**config.mk**
```make
export PLATFORM = ihp-sg13g2
export DESIGN_NAME = fb_write_arbiter
export DESIGN_NICKNAME = d
export VERILOG_FILES = /design/src/rtl/fb_write_arbiter_rr_picker.sv /design/src/rtl/fb_write_arbiter.sv
export SDC_FILE = /design/constraint.sdc
export NUM_CORES = 1
export LEC_CHECK = 0
export BUFFER_PORTS_ARGS = -buffer_cell sg13g2_buf_2
export CORE_ASPECT_RATIO = 0.9
export CORE_MARGIN = 25
export CORE_UTILIZATION = 43
export CTS_BUF_LIST = sg13g2_buf_4 sg13g2_buf_8
export DETAILED_ROUTE_END_ITERATION = 6
export GPL_TIMING_DRIVEN = 0
export PLACE_DENSITY_LB_ADDON = 0.05
export SLEW_MARGIN = 20
export SYNTH_ARGS = -nofsm -noshare
export SYNTH_HDL_FRONTEND = slang
export SYNTH_HIERARCHICAL = 1
export SYNTH_SLANG_ARGS = --single-unit
```
**constraint.sdc**
```tcl
create_clock -name clk -period 1.5 [get_ports clk]
set_clock_uncertainty 0.05 [all_clocks]
set_input_delay 0.225 -clock clk [delete_from_list [all_inputs] [get_ports clk]]
set_output_delay 0.225 -clock clk [all_outputs]
set_load 0.005 [all_outputs]
```
**src/rtl/fb_write_arbiter_rr_picker.sv**
```systemverilog
`timescale 1ns/1ps
// Combinational round-robin search: starting just above last_idx, return the
// first requester whose bit is set, wrapping around NUM_REQ.
module rr_picker #(
  parameter int NUM_REQ = 3
) (
  input  logic [NUM_REQ-1:0] req,
  input  logic [1:0]         last_idx,
  output logic [1:0]         grant_idx,
  output logic               any_req
);

  int idx;

  always_comb begin
    grant_idx = 2'd0;
    any_req   = 1'b0;
    idx       = 0;
    for (int k = 1; k <= NUM_REQ; k++) begin
      idx = (int'(last_idx) + k) % NUM_REQ;
      if (!any_req && req[idx]) begin
        grant_idx = 2'(idx);
        any_req   = 1'b1;
      end
    end
  end

endmodule

```
**src/rtl/fb_write_arbiter.sv**
```systemverilog
`timescale 1ns/1ps
// Framebuffer port-A write arbiter: round-robin grants whole bursts to one
// requester at a time, capped at MAX_BURST beats, with registered write outputs.
`ifndef DISP_ADDR_WIDTH
`define DISP_ADDR_WIDTH 17
`endif

module fb_write_arbiter #(
  parameter int NUM_REQ   = 3,
  parameter int MAX_BURST = 320
) (
  input  logic                                clk,
  input  logic                                reset_n,
  input  logic [NUM_REQ-1:0]                  req_valid,
  input  logic [NUM_REQ-1:0]                  req_last,
  input  logic [NUM_REQ*`DISP_ADDR_WIDTH-1:0] req_addr,
  input  logic [NUM_REQ*32-1:0]               req_wdata,
  output logic [NUM_REQ-1:0]                  req_ready,
  output logic                                fb_we,
  output logic [`DISP_ADDR_WIDTH-1:0]         fb_addr,
  output logic [31:0]                         fb_wdata,
  output logic [1:0]                          grant_id,
  output logic                                busy
);

  localparam int   AW        = `DISP_ADDR_WIDTH;
  localparam logic ST_IDLE   = 1'b0;
  localparam logic ST_LOCKED = 1'b1;

  logic          state_q, state_d;
  logic [1:0]    grant_q, grant_d;
  logic [1:0]    last_owner_q, last_owner_d;
  logic [9:0]    beat_cnt_q, beat_cnt_d;
  logic          fb_we_q, fb_we_d;
  logic [AW-1:0] fb_addr_q, fb_addr_d;
  logic [31:0]   fb_wdata_q, fb_wdata_d;

  logic          pick_any;
  logic [1:0]    pick_idx;
  logic          own_valid;
  logic          own_last;
  logic [AW-1:0] own_addr;
  logic [31:0]   own_wdata;
  logic          xfer;
  logic          burst_end;
  logic [9:0]    cnt_inc;

  rr_picker #(
    .NUM_REQ (NUM_REQ)
  ) u_picker (
    .req       (req_valid),
    .last_idx  (last_owner_q),
    .grant_idx (pick_idx),
    .any_req   (pick_any)
  );

  always_ff @(posedge clk or negedge reset_n) begin
    if (!reset_n) begin
      state_q      <= ST_IDLE;
      grant_q      <= 2'd0;
      last_owner_q <= 2'(NUM_REQ - 1);
      beat_cnt_q   <= 10'd0;
      fb_we_q      <= 1'b0;
      fb_addr_q    <= '0;
      fb_wdata_q   <= 32'd0;
    end else begin
      state_q      <= state_d;
      grant_q      <= grant_d;
      last_owner_q <= last_owner_d;
      beat_cnt_q   <= beat_cnt_d;
      fb_we_q      <= fb_we_d;
      fb_addr_q    <= fb_addr_d;
      fb_wdata_q   <= fb_wdata_d;
    end
  end

  // Only the current owner's lanes are looked at; everyone else is ignored.
  always_comb begin
    own_valid = 1'b0;
    own_last  = 1'b0;
    own_addr  = '0;
    own_wdata = 32'd0;
    for (int i = 0; i < NUM_REQ; i++) begin
      if (grant_q == 2'(i)) begin
        own_valid = req_valid[i];
        own_last  = req_last[i];
        own_addr  = req_addr[i*AW +: AW];
        own_wdata = req_wdata[i*32 +: 32];
      end
    end
  end

  assign xfer      = (state_q == ST_LOCKED) && own_valid;
  assign cnt_inc   = beat_cnt_q + 10'd1;
  assign burst_end = xfer && (own_last || (cnt_inc == 10'(MAX_BURST)));

  always_comb begin
    state_d = state_q;
    case (state_q)
      ST_IDLE:   if (pick_any)  state_d = ST_LOCKED;
      ST_LOCKED: if (burst_end) state_d = ST_IDLE;
      default:   state_d = ST_IDLE;
    endcase
  end

  always_comb begin
    grant_d      = grant_q;
    last_owner_d = last_owner_q;
    beat_cnt_d   = beat_cnt_q;
    fb_we_d      = xfer;
    fb_addr_d    = xfer ? own_addr : fb_addr_q;
    fb_wdata_d   = xfer ? own_wdata : fb_wdata_q;
    if (state_q == ST_IDLE && pick_any) begin
      grant_d    = pick_idx;
      beat_cnt_d = 10'd0;
    end
    if (xfer) begin
      beat_cnt_d = burst_end ? 10'd0 : cnt_inc;
      if (burst_end) last_owner_d = grant_q;
    end
  end

  always_comb begin
    req_ready = '0;
    if (state_q == ST_LOCKED) begin
      for (int i = 0; i < NUM_REQ; i++) begin
        req_ready[i] = (grant_q == 2'(i));
      end
    end
    busy = (state_q == ST_LOCKED);
  end

  assign fb_we    = fb_we_q;
  assign fb_addr  = fb_addr_q;
  assign fb_wdata = fb_wdata_q;
  assign grant_id = grant_q;

endmodule

```
# Yosys cells after proc, flatten, opt, wreduce, memory -nomap -nowiden
# Cells that the tools add are included.
# word_totals
register_bits	65
latchBits	0
mem_bits_rw	0
mem_bits_ro	0
inputBits	155
out_inout_bits	56
wordCells	66
memories	0
# op_classes
add_sub_neg	4
mul	0
div	3
order_cmp	3
n_eq_ne	3
shift	0
muxes	34
bitwise	1
n_reduce_logical	11
# op_table
operator	n
32-bit by 4-bit < comparator with 1-bit output, second input constant	3
32-bit by 3-bit remainder unit with 32-bit output, second input constant	3
32-bit two-way mux	3
17-bit two-way mux	3
10-bit two-way mux	3
1-bit two-way mux	17
10-bit by 1-bit adder with 10-bit output, second input constant	1
10-bit by 9-bit == test with 1-bit output, second input constant	1
2-bit by 2-bit adder with 3-bit output, second input constant	2
1-bit binary-select mux with 2-bit select	3
2-bit two-way mux	3
1-bit logical AND	5
2-bit by 1-bit adder with 3-bit output, second input constant	1
3-bit two-way mux	1
2-bit by 1-bit == test with 1-bit output, second input constant	1
2-bit == test, second input constant	1
1-bit logical NOT	2
2-bit logical NOT	1
1-bit case mux with 2 select lines	1
2-bit AND reduction	1
2-bit nonzero test	1
1-bit logical OR	1
1-bit NOT	1

# Depth between registers and ports, before layout
# Gate-level depths: netlist (run 1).
# logic_depth
word_depth	15
mapped_depth	8

# Modules after synthesis
# Netlist (run 1), hierarchy kept.
# by_module_without_submodules
mod	n_inst	cells_per_inst	area_each_um2
fb_write_arbiter	1	367	6453.7
rr_picker	1	10	94.3

# Worst setup path after synthesis (run 1)
# OpenSTA, ideal clock, no wires.
# synth_path
path_type	reg-to-reg
startpoint	register grant_q[0] (netlist: grant_id[0])
endpoint	register beat_cnt_q[2]
arrival_time_ns	1.065
setup_slack_ns	0.256
path_stages_with_launch	9
path_buffers	3
period_less_slack_ns	1.244
cell_sequence	dfrbpq_1 -> buf_8 -> mux2_1 -> a22oi_1 -> and4_1 -> buf_8 -> buf_16 -> nand4_1 -> o21ai_1
# synth_between
elab_chain_len	8
elab_cells_between_ends	15
classes_between	eq/ne (2); mux (8); reduce/logical (5)
# synth_rtl
item	line	source
from (decl)	fb_write_arbiter.sv:31	logic [1:0] grant_q, grant_d;
from (signal assigned)	fb_write_arbiter.sv:68	grant_q <= grant_d;
2-bit logical NOT	fb_write_arbiter.sv:84	if (grant_q == 2'(i)) begin
1-bit two-way mux (3 in series)	fb_write_arbiter.sv:84	
1-bit logical AND or 1-bit logical OR (tied branches)	fb_write_arbiter.sv:93, fb_write_arbiter.sv:95	
1-bit logical AND	fb_write_arbiter.sv:95	assign burst_end = xfer && (own_last || (cnt_inc == 10'(MAX_BURST)));
10-bit two-way mux	fb_write_arbiter.sv:118	beat_cnt_d = burst_end ? 10'd0 : cnt_inc;
10-bit two-way mux	fb_write_arbiter.sv:117	if (xfer) begin
to (signal assigned)	fb_write_arbiter.sv:70	beat_cnt_q <= beat_cnt_d;
to (decl)	fb_write_arbiter.sv:33	logic [9:0] beat_cnt_q, beat_cnt_d;
# Parallel ways exist; a longest one is shown, timed or not.
# A chain may end at the register's enable or synchronous reset.

# Worst setup path in the final report (run 1)
# layout_path
startpoint	register grant_q[0] (netlist: grant_id[0])
endpoint	output req_ready[2]
# layout_between
elab_chain_len	2
# layout_rtl
item	line	source
2-bit == test	fb_write_arbiter.sv:127	req_ready[i] = (grant_q == 2'(i));
3-bit two-way mux	fb_write_arbiter.sv:125	if (state_q == ST_LOCKED) begin
to (decl)	fb_write_arbiter.sv:18	output logic [NUM_REQ-1:0] req_ready,
# Every way passes these cells.

==> results.txt, run 1 <==
#FFs+latches synth: 65
Area growth from synthesis to layout: 45.7%
Gr usage total: 8.88%
# diodes: 0
DIE HEIGHT: 167 um
HPWL after DPL: 17300 um
Maximum clock path buffer count: 2
Residual DRC count: 0
Synth Flop Type: dfrbpq_1
Mean Syn Cell Area: 17.4 um^2
Max-fanout violation count: 1
Mapped Nets: 532
Hold_ws: 0.0648 ns
Hold-fix buffers at CTS: 0
Vias/cell: 5.66
Port buffer count: 210
Largest net degree at the start of global routing: 17
Crit. End Element: primary output
Failing checks: fanout limit
Number of global-route vias before repair: 4057
Share of cells above drive strength 1: 38.3%
Initial antenna violation count: 0
Initial core utilization: 44.6%
Pre-CTS setup slack: -0.643 ns
Cell count after synthesis: 377
Clock Latency Late Sink: 0.33 ns
Non-Filler Instances: 674
Worst-path fanout max: 8
Final Hold Fails: 0
Slew headroom: 90.4%
Worst setup margin: 0.0909 ns
Post-placement cell count: 629
CTS buffer count: 17
Wirelength, routed: 20600 um
Clock sink count: 65
Clock Tree Root: buf_4
Well-Tap Cells: 0
Metal4 WL: 480 um
Yosys warnings: 4
H-tree depth: 4
Die width: 180 um
Sequential share of the synthesized area: 48.6%
Max VDD drop: 15.3 mV
Setup-failing EPs final: 0
Global route overflow: 0
First-pass GRT wire length: 29600 um
Synth cell types: 25
Slew @ Worst Pin: 0.240 ns
Crit path kind: reg2out
Min cycle time layout: 1.41 ns
Worst setup SP type: flop
Fmax: 710 MHz
Metal2 WL: 11100 um
Power density over the cells: 880 mW/mm^2
Core ar.: 0.0147 mm^2
Max-slew violation count: 0
GP Congestion: 0.584
Row Count: 30
Initial DRC Count: 201
Num ports: 211
# Max-Cap Violations: 0
Post-Syn Area: 0.00655 mm^2
1st-pass router iterations: 5
Wire length on Metal3: 8990 um
HP Class: in2reg
Final #Nets: 816
Die area: 0.0301 mm^2
Routed WL per cell: 30.5 um
Setup TNS: 0 ns
P_leak: 395 nW
Post-DRT Antenna Nets: 0
TritonCTS clock tree: done
Outcome: complete, but fails checks
CTS clk-pin slew, worst paths: 0.03 ns
Tcrit/Tclk final: 93.9%
Vias: 3818
Critical Path AT: 1.13 ns
CP Data Required Time: 1.22 ns
## worst paths after layout
path | start | to | slack [ns] | cells after the start
worst max-delay path | grant_id[0]$_DFFE_PN0P_ | req_ready[2] | 0.09 | 7
worst min-delay path | req_addr[35] | fb_addr[1]$_DFFE_PN0P_ | 0.06 | 3
worst max register to register | grant_id[0]$_DFFE_PN0P_ | fb_wdata[15]$_DFFE_PN0P_ | 0.09 | 11
worst min register to register | fb_wdata[7]$_DFFE_PN0P_ | fb_wdata[7]$_DFFE_PN0P_ | 0.23 | 2
max in group asynchronous | reset_n | fb_addr[4]$_DFFE_PN0P_ | 0.67 | 4
min in group asynchronous | reset_n | fb_addr[8]$_DFFE_PN0P_ | 0.18 | 2
## registers in the layout, summed over array words and instances, names as in the netlist
name / cells
beat_cnt_q: 10
fb_addr: 17
fb_wdata: 32
busy: 1
grant_id: 2
fb_we: 1
last_owner_q: 2
## repair_timing
action                     4_1_cts  5_1_grt
pin swaps                        4        3
setup buffers                    4       10
resized for setup               25       19
setup endpoints to repair       66       40
## layout by cell type (no fill, tap or decap), types with 8 or more instances in the layout
master	count
inv_1	29
nand2_1	54
buf_8	23
mux2_1	56
a21oi_1	8
buf_1	62
dfrbpq_1	61
a22oi_1	50
buf_2	219
o21ai_1	58
## area by class of cell
type | count | area [um^2]
plain buffers | 30 | 274
clock buffers | 17 | 392
clock inverters | 15 | 81.6
fillers | 755 | 5150
inverters | 15 | 83.5
multi-input cells | 266 | 2980
flip-flops and latches | 65 | 3190
repair buffers | 266 | 2540
## synth_stat cells, types with 5 or more instances
cell type / number / area, um^2
a21oi_1: 8 / 72.6
a22oi_1: 50 / 542
and2_1: 5 / 45.4
buf_1: 23 / 167
buf_2: 5 / 45.4
dfrbpq_1: 65 / 3180
inv_1: 15 / 81.6
mux2_1: 56 / 1020
nand2_1: 55 / 399
nand3_1: 6 / 54.4
nand4_1: 5 / 54.4
nor2b_1: 6 / 54.4
o21ai_1: 58 / 526
## cell families (layout without fill, tap and decap cells)
| kind of cell | count (synthesis) | count (layout) | synth area share (%) |
|---|---|---|---|
| AO/OA/AOI/OAI | 123 | 123 | 18.9 |
| XOR/XNOR | 1 | 1 | 0.222 |
| buffers and inverters | 46 | 343 | 5.90 |
| flip-flops | 65 | 65 | 48.6 |
| multiplexers | 56 | 56 | 15.5 |
| AND/OR/NAND/NOR | 86 | 86 | 10.9 |
## critical path: stages (launching register included)
cell and delay [ns]:
dfrbpq_2 0.20, buf_8 0.09, buf_16 0.07, buf_2 0.09, buf_8 0.09, nor2b_1 0.08
and2_1 0.10, buf_2 0.07
## report_power, final
part	total, W	internal [W]	switching (W)
logic	0.00347	0.00179	0.00168
clock network	0.00135	0.000832	0.000515
registers	0.00359	0.00335	0.000237
## routing by layer
layer | GRT usage, % | vias to the layer above | part of all wire, %
Metal4 | 0.103 | 0 | 2.3
Metal3 | 14.2 | 52 | 44
Metal2 | 22.2 | 1762 | 54
Metal5 | 0 | - | 0
Metal1 | - | 2004 | -
## through the flow
step / total power, W / instance area (um^2) / utilization, %
after floorplan: 0.00535 / 6550 / -
after global placement: 0.00652 / 8460 / 57.5
after detailed placement: 0.00677 / 8760 / 59.6
after CTS: 0.00831 / 9390 / 63.9
after global routing: 0.00893 / 9540 / 64.9
final: 0.00840 / 9540 / 64.9
Power figures use the tool's default switching activity.
==> run 2: changes to the inputs <==
clock period = 1.6 ns   (was 1.5 ns; I/O delays follow)
==> run 2 against run 1 <==
  * The run still ends with fanout limit unresolved
  * Sequential cell count did not move
  * Critical path depth did not move
  * Wire length fell by 0.87%
  * Combinational power fell by 10%
  * Utilization fell by 1.0 points
  * Final cell count fell by 1.5%
  * Largest cell class unchanged
==> results.txt, run 2 (synthesis gave the netlist of run 1 again) <==
Initial antenna violation count: 0 (unchanged)
Vias/cell: 5.71 (+0.81%)
Final #Nets: 806 (-1.2%)
Wirelength, routed: 20400 um (-0.87%)
Post-DRT Antenna Nets: 0 (unchanged)
CTS clk-pin slew, worst paths: 0.03 ns (about the same)
Clock Tree Root: buf_4
Worst-path fanout max: 8 (unchanged)
Failing checks: fanout limit
Clock Latency Late Sink: 0.33 ns (about the same)
1st-pass router iterations: 5 (unchanged)
Sw Pwr: 0.00224 W (-7.6%)
Gr usage total: 8.85% (-0.026 points)
Share of cells above drive strength 1: 37.5% (-0.78 points)
Routed WL per cell: 30.7 um (+0.63%)
Post-placement cell count: 629 (unchanged)
Slowest cell on crit path: dfrbpq_2
CP max stage delay: 0.20 ns (about the same)
Maximum clock path buffer count: 2 (unchanged)
Final Hold Fails: 0 (unchanged)
Critical Path AT: 1.19 ns (+0.06 ns)
Area growth from synthesis to layout: 43.3%
Top cell by count, worst path: buf_8
Outcome: complete, but fails checks
Slew @ Worst Pin: 0.242 ns (+0.00180 ns)
HP Class: in2reg
Max reg flops: 32 (unchanged)
Die width: 180 um (unchanged)
TritonCTS clock tree: done
Switching Fraction: 29.0% (+0.091 points)
Initial core utilization: 44.6% (unchanged)
H-tree depth: 4 (unchanged)
Pint: 0.00549 W (-8.0%)
Max VDD drop: 21.8 mV (+42%)
Worst setup SP type: flop
Clock share of power: 16.4% (+0.4 points)
Port buffer count: 210 (unchanged)
Number of global-route vias before repair: 4036 (-0.52%)
CTS buffer count: 17 (unchanged)
Residual DRC count: 0 (unchanged)
Crit path kind: reg2out
Most frequent cells in the layout: 217 x buf_2, 64 x dfrbpq_1, 58 x o21ai_1
CP Data Required Time: 1.31 ns (+0.09 ns)
Worst path cell trace: buf_8, buf_8, buf_1, buf_4, nor2b_1, and2_1, buf_2
Setup TNS: 0 ns (unchanged)
Tcrit/Tclk final: 92.8%
Max-slew violation count: 0 (unchanged)
P_leak: 402 nW (+1.8%)
HPWL after DPL: 17300 um (unchanged)
Largest net degree at the start of global routing: 17 (unchanged)
Min cycle time layout: 1.48 ns
Clock sink count: 65 (unchanged)
DIE HEIGHT: 167 um (unchanged)
RSZ-0062 raised after global routing: false
Fmax: 673 MHz
Well-Tap Cells: 0 (unchanged)
Register share of total power: 43.4% (+0.7 points)
Commonest non-fill, non-tap cell in the layout: buf_2
Vias: 3792 (-0.68%)
Setup-failing EPs final: 0 (unchanged)
# diodes: 0 (unchanged)
Slew headroom: 90.4% (about the same)
Initial DRC Count: 204 (+1.5%)
Combinational Power Share: 40.3% (-1.0 points)
Row Count: 30 (unchanged)
# Max-Cap Violations: 0 (unchanged)
Crit path buf inv count: 5 (unchanged)
Non-Filler Instances: 664 (-1.5%)
Num ports: 211 (unchanged)
Die area: 0.0301 mm^2 (unchanged)
Global route overflow: 0 (unchanged)
Crit. End Element: primary output
Max-fanout violation count: 1 (unchanged)
Hold-fix buffers at CTS: 0 (unchanged)
GP Congestion: 0.584 (unchanged)
Core ar.: 0.0147 mm^2 (unchanged)
CP delay by family, top: buffers and inverters
R2R setup slack: 0.12 ns (+0.02 ns)
Power density over the cells: 824 mW/mm^2 (-6.4%)
First-pass GRT wire length: 29500 um (-0.17%)
-- run 2: changes by cell type in the layout (fill, tap and decap cells not counted), sizes merged --
cell / previous run / this run
buf: 313 / 303
-- run 2: what timing repair did --
action / in CTS / in global routing
gates resized for setup: 16 / 10
pin swaps: 3 / 2
setup buffers: 1 / 2
setup endpoints to repair: 63 / 21
gates cloned: 0 / 0
-- run 2: per-layer routing --
layer / part of all wire, % / GRT usage [%] / wire, um
Metal2: 54 / 22.0 / 11000
Metal3: 44 / 14.2 / 8950
Metal4: 2.3 / 0.103 / 466
Metal5: 0.029 / 0 / 6
-- run 2: final cells by class --
cell class	instances	area (um^2)
multi-input cells	266	2980
plain buffers	31	305
repair buffers	255	2360
clock buffers	17	392
clock inverters	15	81.6
fillers	758	5310
flip-flops and latches	65	3190
inverters	15	81.6
-- run 2: tightest hold or removal path: cells and delay by family --
kind	cells	cell delay (ns)
AOI/OAI and AO/OA	2	0.13
buffers and inverters	1	0.06
-- run 2: power by group through the flow --
stage                     Clock [W]  Sequential, W  Combinational [W]
after floorplan                   0        0.00336            0.00165
after global placement            0        0.00336            0.00276
after detailed placement          0        0.00338            0.00297
after CTS                   0.00128        0.00336            0.00305
after global routing        0.00137        0.00340            0.00345
final                       0.00127        0.00335            0.00311
-- run 2: per-stage QoR --
step	utilization [%]	hold slack [ns]	cell area, um^2	power (W)	setup slack, ns
after detailed placement	59.6	0.225	8760	0.00635	-0.543
final	63.9	0.0769	9390	0.00773	0.115
after floorplan	-	0.220	6550	0.00501	0.356
after global placement	57.5	0.221	8460	0.00612	0.222
after global routing	63.9	0.0449	9390	0.00822	0.00820
after CTS	63.2	0.0656	9300	0.00768	0.00451
-- run 2: final timing paths --
kind	end	from	cells after the start
max	req_ready[2]	grant_id[0]$_DFFE_PN0P_	7
min	fb_addr[1]$_DFFE_PN0P_	req_addr[35]	3
max reg2reg	fb_wdata[15]$_DFFE_PN0P_	grant_id[0]$_DFFE_PN0P_	11
min reg2reg	fb_wdata[7]$_DFFE_PN0P_	fb_wdata[7]$_DFFE_PN0P_	2
max in group asynchronous	fb_addr[2]$_DFFE_PN0P_	reset_n	4
min in group asynchronous	fb_addr[8]$_DFFE_PN0P_	reset_n	2
==> run 3: changes to the inputs <==
--- a/config.mk
+++ b/config.mk
@@ -11,4 +11,5 @@
 export CORE_UTILIZATION = 43
 export CTS_BUF_LIST = sg13g2_buf_4 sg13g2_buf_8
+export CTS_CLUSTER_DIAMETER = 100
 export DETAILED_ROUTE_END_ITERATION = 6
 export GPL_TIMING_DRIVEN = 0
==> constraint.sdc (replaced) <==
create_clock -name clk -period 1.6 [get_ports clk]
set_clock_uncertainty 0.05 [all_clocks]
set_input_delay 0.16 -clock clk [delete_from_list [all_inputs] [get_ports clk]]
set_output_delay 0.16 -clock clk [all_outputs]
set_load 0.005 [all_outputs]
==> run 3 against run 2 <==
  * The flow still finishes with violations (fanout limit)
  * Final cell count up 4.7%
  * Die area unchanged
  * Clock power is essentially flat
  * Utilization up 3.3 points
  * Total power up 0.59%
  * Sequential cell count stayed put
  * Cell area rose by 5.2%
  * Fmax increased by 0.48%
  * Combinational power up 2%
  * Critical path type is now reg2reg
  * Critical endpoint is now fb_wdata[15]$_DFFE_PN0P_
==> results.txt, run 3 (synthesis gave the netlist of run 1 again) <==
Outcome: complete, but fails checks
Failing checks: fanout limit
RR Endpoint: fb_wdata[15]$_DFFE_PN0P_
# Max-Cap Violations: 0 (unchanged)
Num ports: 211 (unchanged)
Slew headroom: 90.4% (about the same)
Fill cells: 712 (-6.1%)
Max-fanout violation count: 1 (unchanged)
Final #Nets: 837 (+3.8%)
Worst hold stages: 3 (unchanged)
Worst Hold End: fb_wdata[11]$_DFFE_PN0P_
HP Class: in2reg
CTS buffer count: 17 (unchanged)
Slowest cell on crit path: dfrbpq_2
Die area: 0.0301 mm^2 (unchanged)
Setup TNS: 0 ns (unchanged)
Commonest non-fill, non-tap cell in the layout: buf_2
Clock Tree Root: buf_4
1st-pass router iterations: 5 (unchanged)
Vias/cell: 5.67 (-0.66%)
Port buffer count: 210 (unchanged)
Residual DRC count: 0 (unchanged)
Slew @ Worst Pin: 0.241 ns (-0.000612 ns)
Well-Tap Cells: 0 (unchanged)
# diodes: 0 (unchanged)
Final Hold Fails: 0 (unchanged)
Core ar.: 0.0147 mm^2 (unchanged)
CTS clk-pin slew, worst paths: 0.03 ns (about the same)
RSZ-0062 raised after global routing: false
Worst r2r src: grant_id[0]$_DFFE_PN0P_
Top cell by count, worst path: buf_2
Routed WL per cell: 30.1 um (-2.0%)
HPWL after DPL: 17300 um (unchanged)
Setup-failing EPs final: 0 (unchanged)
Initial core utilization: 44.6% (unchanged)
First-pass GRT wire length: 30100 um (+2.0%)
R2R setup slack: 0.12 ns (about the same)
Max reg flops: 32 (unchanged)
Initial antenna violation count: 0 (unchanged)
DIE HEIGHT: 167 um (unchanged)
Area growth from synthesis to layout: 50.8%
Critical path launch point: grant_id[0]$_DFFE_PN0P_
Row Count: 30 (unchanged)
HP Start: req_wdata[75]
GP Congestion: 0.584 (unchanged)
H-tree depth: 4 (unchanged)
CP max stage delay: 0.20 ns (about the same)
Share of cells above drive strength 1: 36.0% (-1.5 points)
Max-slew violation count: 0 (unchanged)
Crit path buf inv count: 7 (+2)
Number of global-route vias before repair: 4138 (+2.5%)
Most frequent cells in the layout: 220 x buf_2, 64 x dfrbpq_1, 58 x o21ai_1
Maximum clock path buffer count: 2 (unchanged)
Crit. End Element: flop
Max VDD drop: 13.9 mV (-36%)
Pre-CTS setup slack: -0.543 ns (unchanged)
Wirelength, routed: 20900 um (+2.5%)
Fmax: 677 MHz (+0.48%)
Final Total Pwr: 0.00778 W (+0.59%)
TritonCTS clock tree: done
Worst R2R Path Depth: 11 (unchanged)
Tcrit/Tclk final: 92.4% (-0.44 points)
Gr usage total: 8.98% (+0.13 points)
Largest net degree at the start of global routing: 17 (unchanged)
Global route overflow: 0 (unchanged)
Worst setup SP type: flop
Power density over the cells: 788 mW/mm^2 (-4.4%)
Crit path kind: reg2reg
P_leak: 385 nW (-4.3%)
Clock sink count: 65 (unchanged)
Worst path cell trace: buf_2, mux2_1, mux2_1, nand2_1, buf_2, buf_8, buf_4, buf_8, buf_2, buf_4, o21ai_1
Clock Latency Late Sink: 0.33 ns (about the same)
Vias: 3943 (+4.0%)
Critical Path AT: 1.64 ns (+0.45 ns)
Worst-path fanout max: 8 (unchanged)
Post-DRT Antenna Nets: 0 (unchanged)
Die width: 180 um (unchanged)
Area of the multi-input gates: 0.00298 mm^2 (unchanged)
FF/Latch Area: 0.00319 mm^2 (unchanged)
Worst setup margin: 0.122 ns (+0.00705 ns)
Min cycle time layout: 1.48 ns (-0.00705 ns)
Initial DRC Count: 214 (+4.9%)
CP delay by family, top: buffers and inverters
CP Data Required Time: 1.76 ns (+0.45 ns)
-- run 3: final cells by class --
type | instances | share of cell area (%)
inverter | 15 | 0.827
clock inverter | 15 | 0.827
clock buffer | 17 | 3.97
multi-input combinational | 266 | 30.2
timing repair buffer | 286 | 28.8
sequential | 65 | 32.3
buffer | 31 | 3.14
-- run 3: stage by stage --
stage	hold WS [ns]	area, um^2	instances	utilization, %
finish	0.0111	9880	695	67.2
global route	0.00254	9880	695	67.2
CTS	0.00120	9650	684	65.7
detailed placement	0.225	8760	629	59.6
global placement	0.221	8460	587	57.5
floorplan	0.207	6550	377	-
-- run 3: how the worst max path moves through the flow --
| stage | end | slack (ns) | cells after the start |
|---|---|---|---|
| global route | fb_wdata[12]$_DFFE_PN0P_ | 0.02 | 10 |
| detailed placement | beat_cnt_q[2]$_DFFE_PN0P_ | -0.54 | 11 |
| CTS | beat_cnt_q[2]$_DFFE_PN0P_ | 0.005 | 11 |
| global placement | fb_wdata[15]$_DFFE_PN0P_ | 0.23 | 7 |
| finish | fb_wdata[15]$_DFFE_PN0P_ | 0.12 | 11 |
| floorplan | beat_cnt_q[2]$_DFFE_PN0P_ | 0.36 | 8 |
-- run 3: routing by layer --
layer	vias up	share of wire, %	wire (um)	GRT usage (%)
Metal1	2046	-	-	-
Metal2	1845	54	11300	22.4
Metal3	52	44	9150	14.3
Metal4	0	2.3	471	0.103
Metal5	-	0	0	0
-- run 3: power breakdown --
part / switching, W / internal, W / total [W]
registers: 0.000217 / 0.00313 / 0.00335
clock network: 0.000487 / 0.000781 / 0.00127
logic: 0.00156 / 0.00160 / 0.00316
-- run 3: worst min-delay path, cell delays in order --
cell	delay, ns
buf_2	0.06
a22oi_1	0.08
o21ai_1	0.06
-- run 3: timing repair --
item                       in CTS  in global routing
resized for setup              14                 12
hold endpoints to repair       22                  9
hold buffers                   22                  9
setup buffers                   1                  2
setup endpoints to repair      63                 21
pin swaps                       3                  1
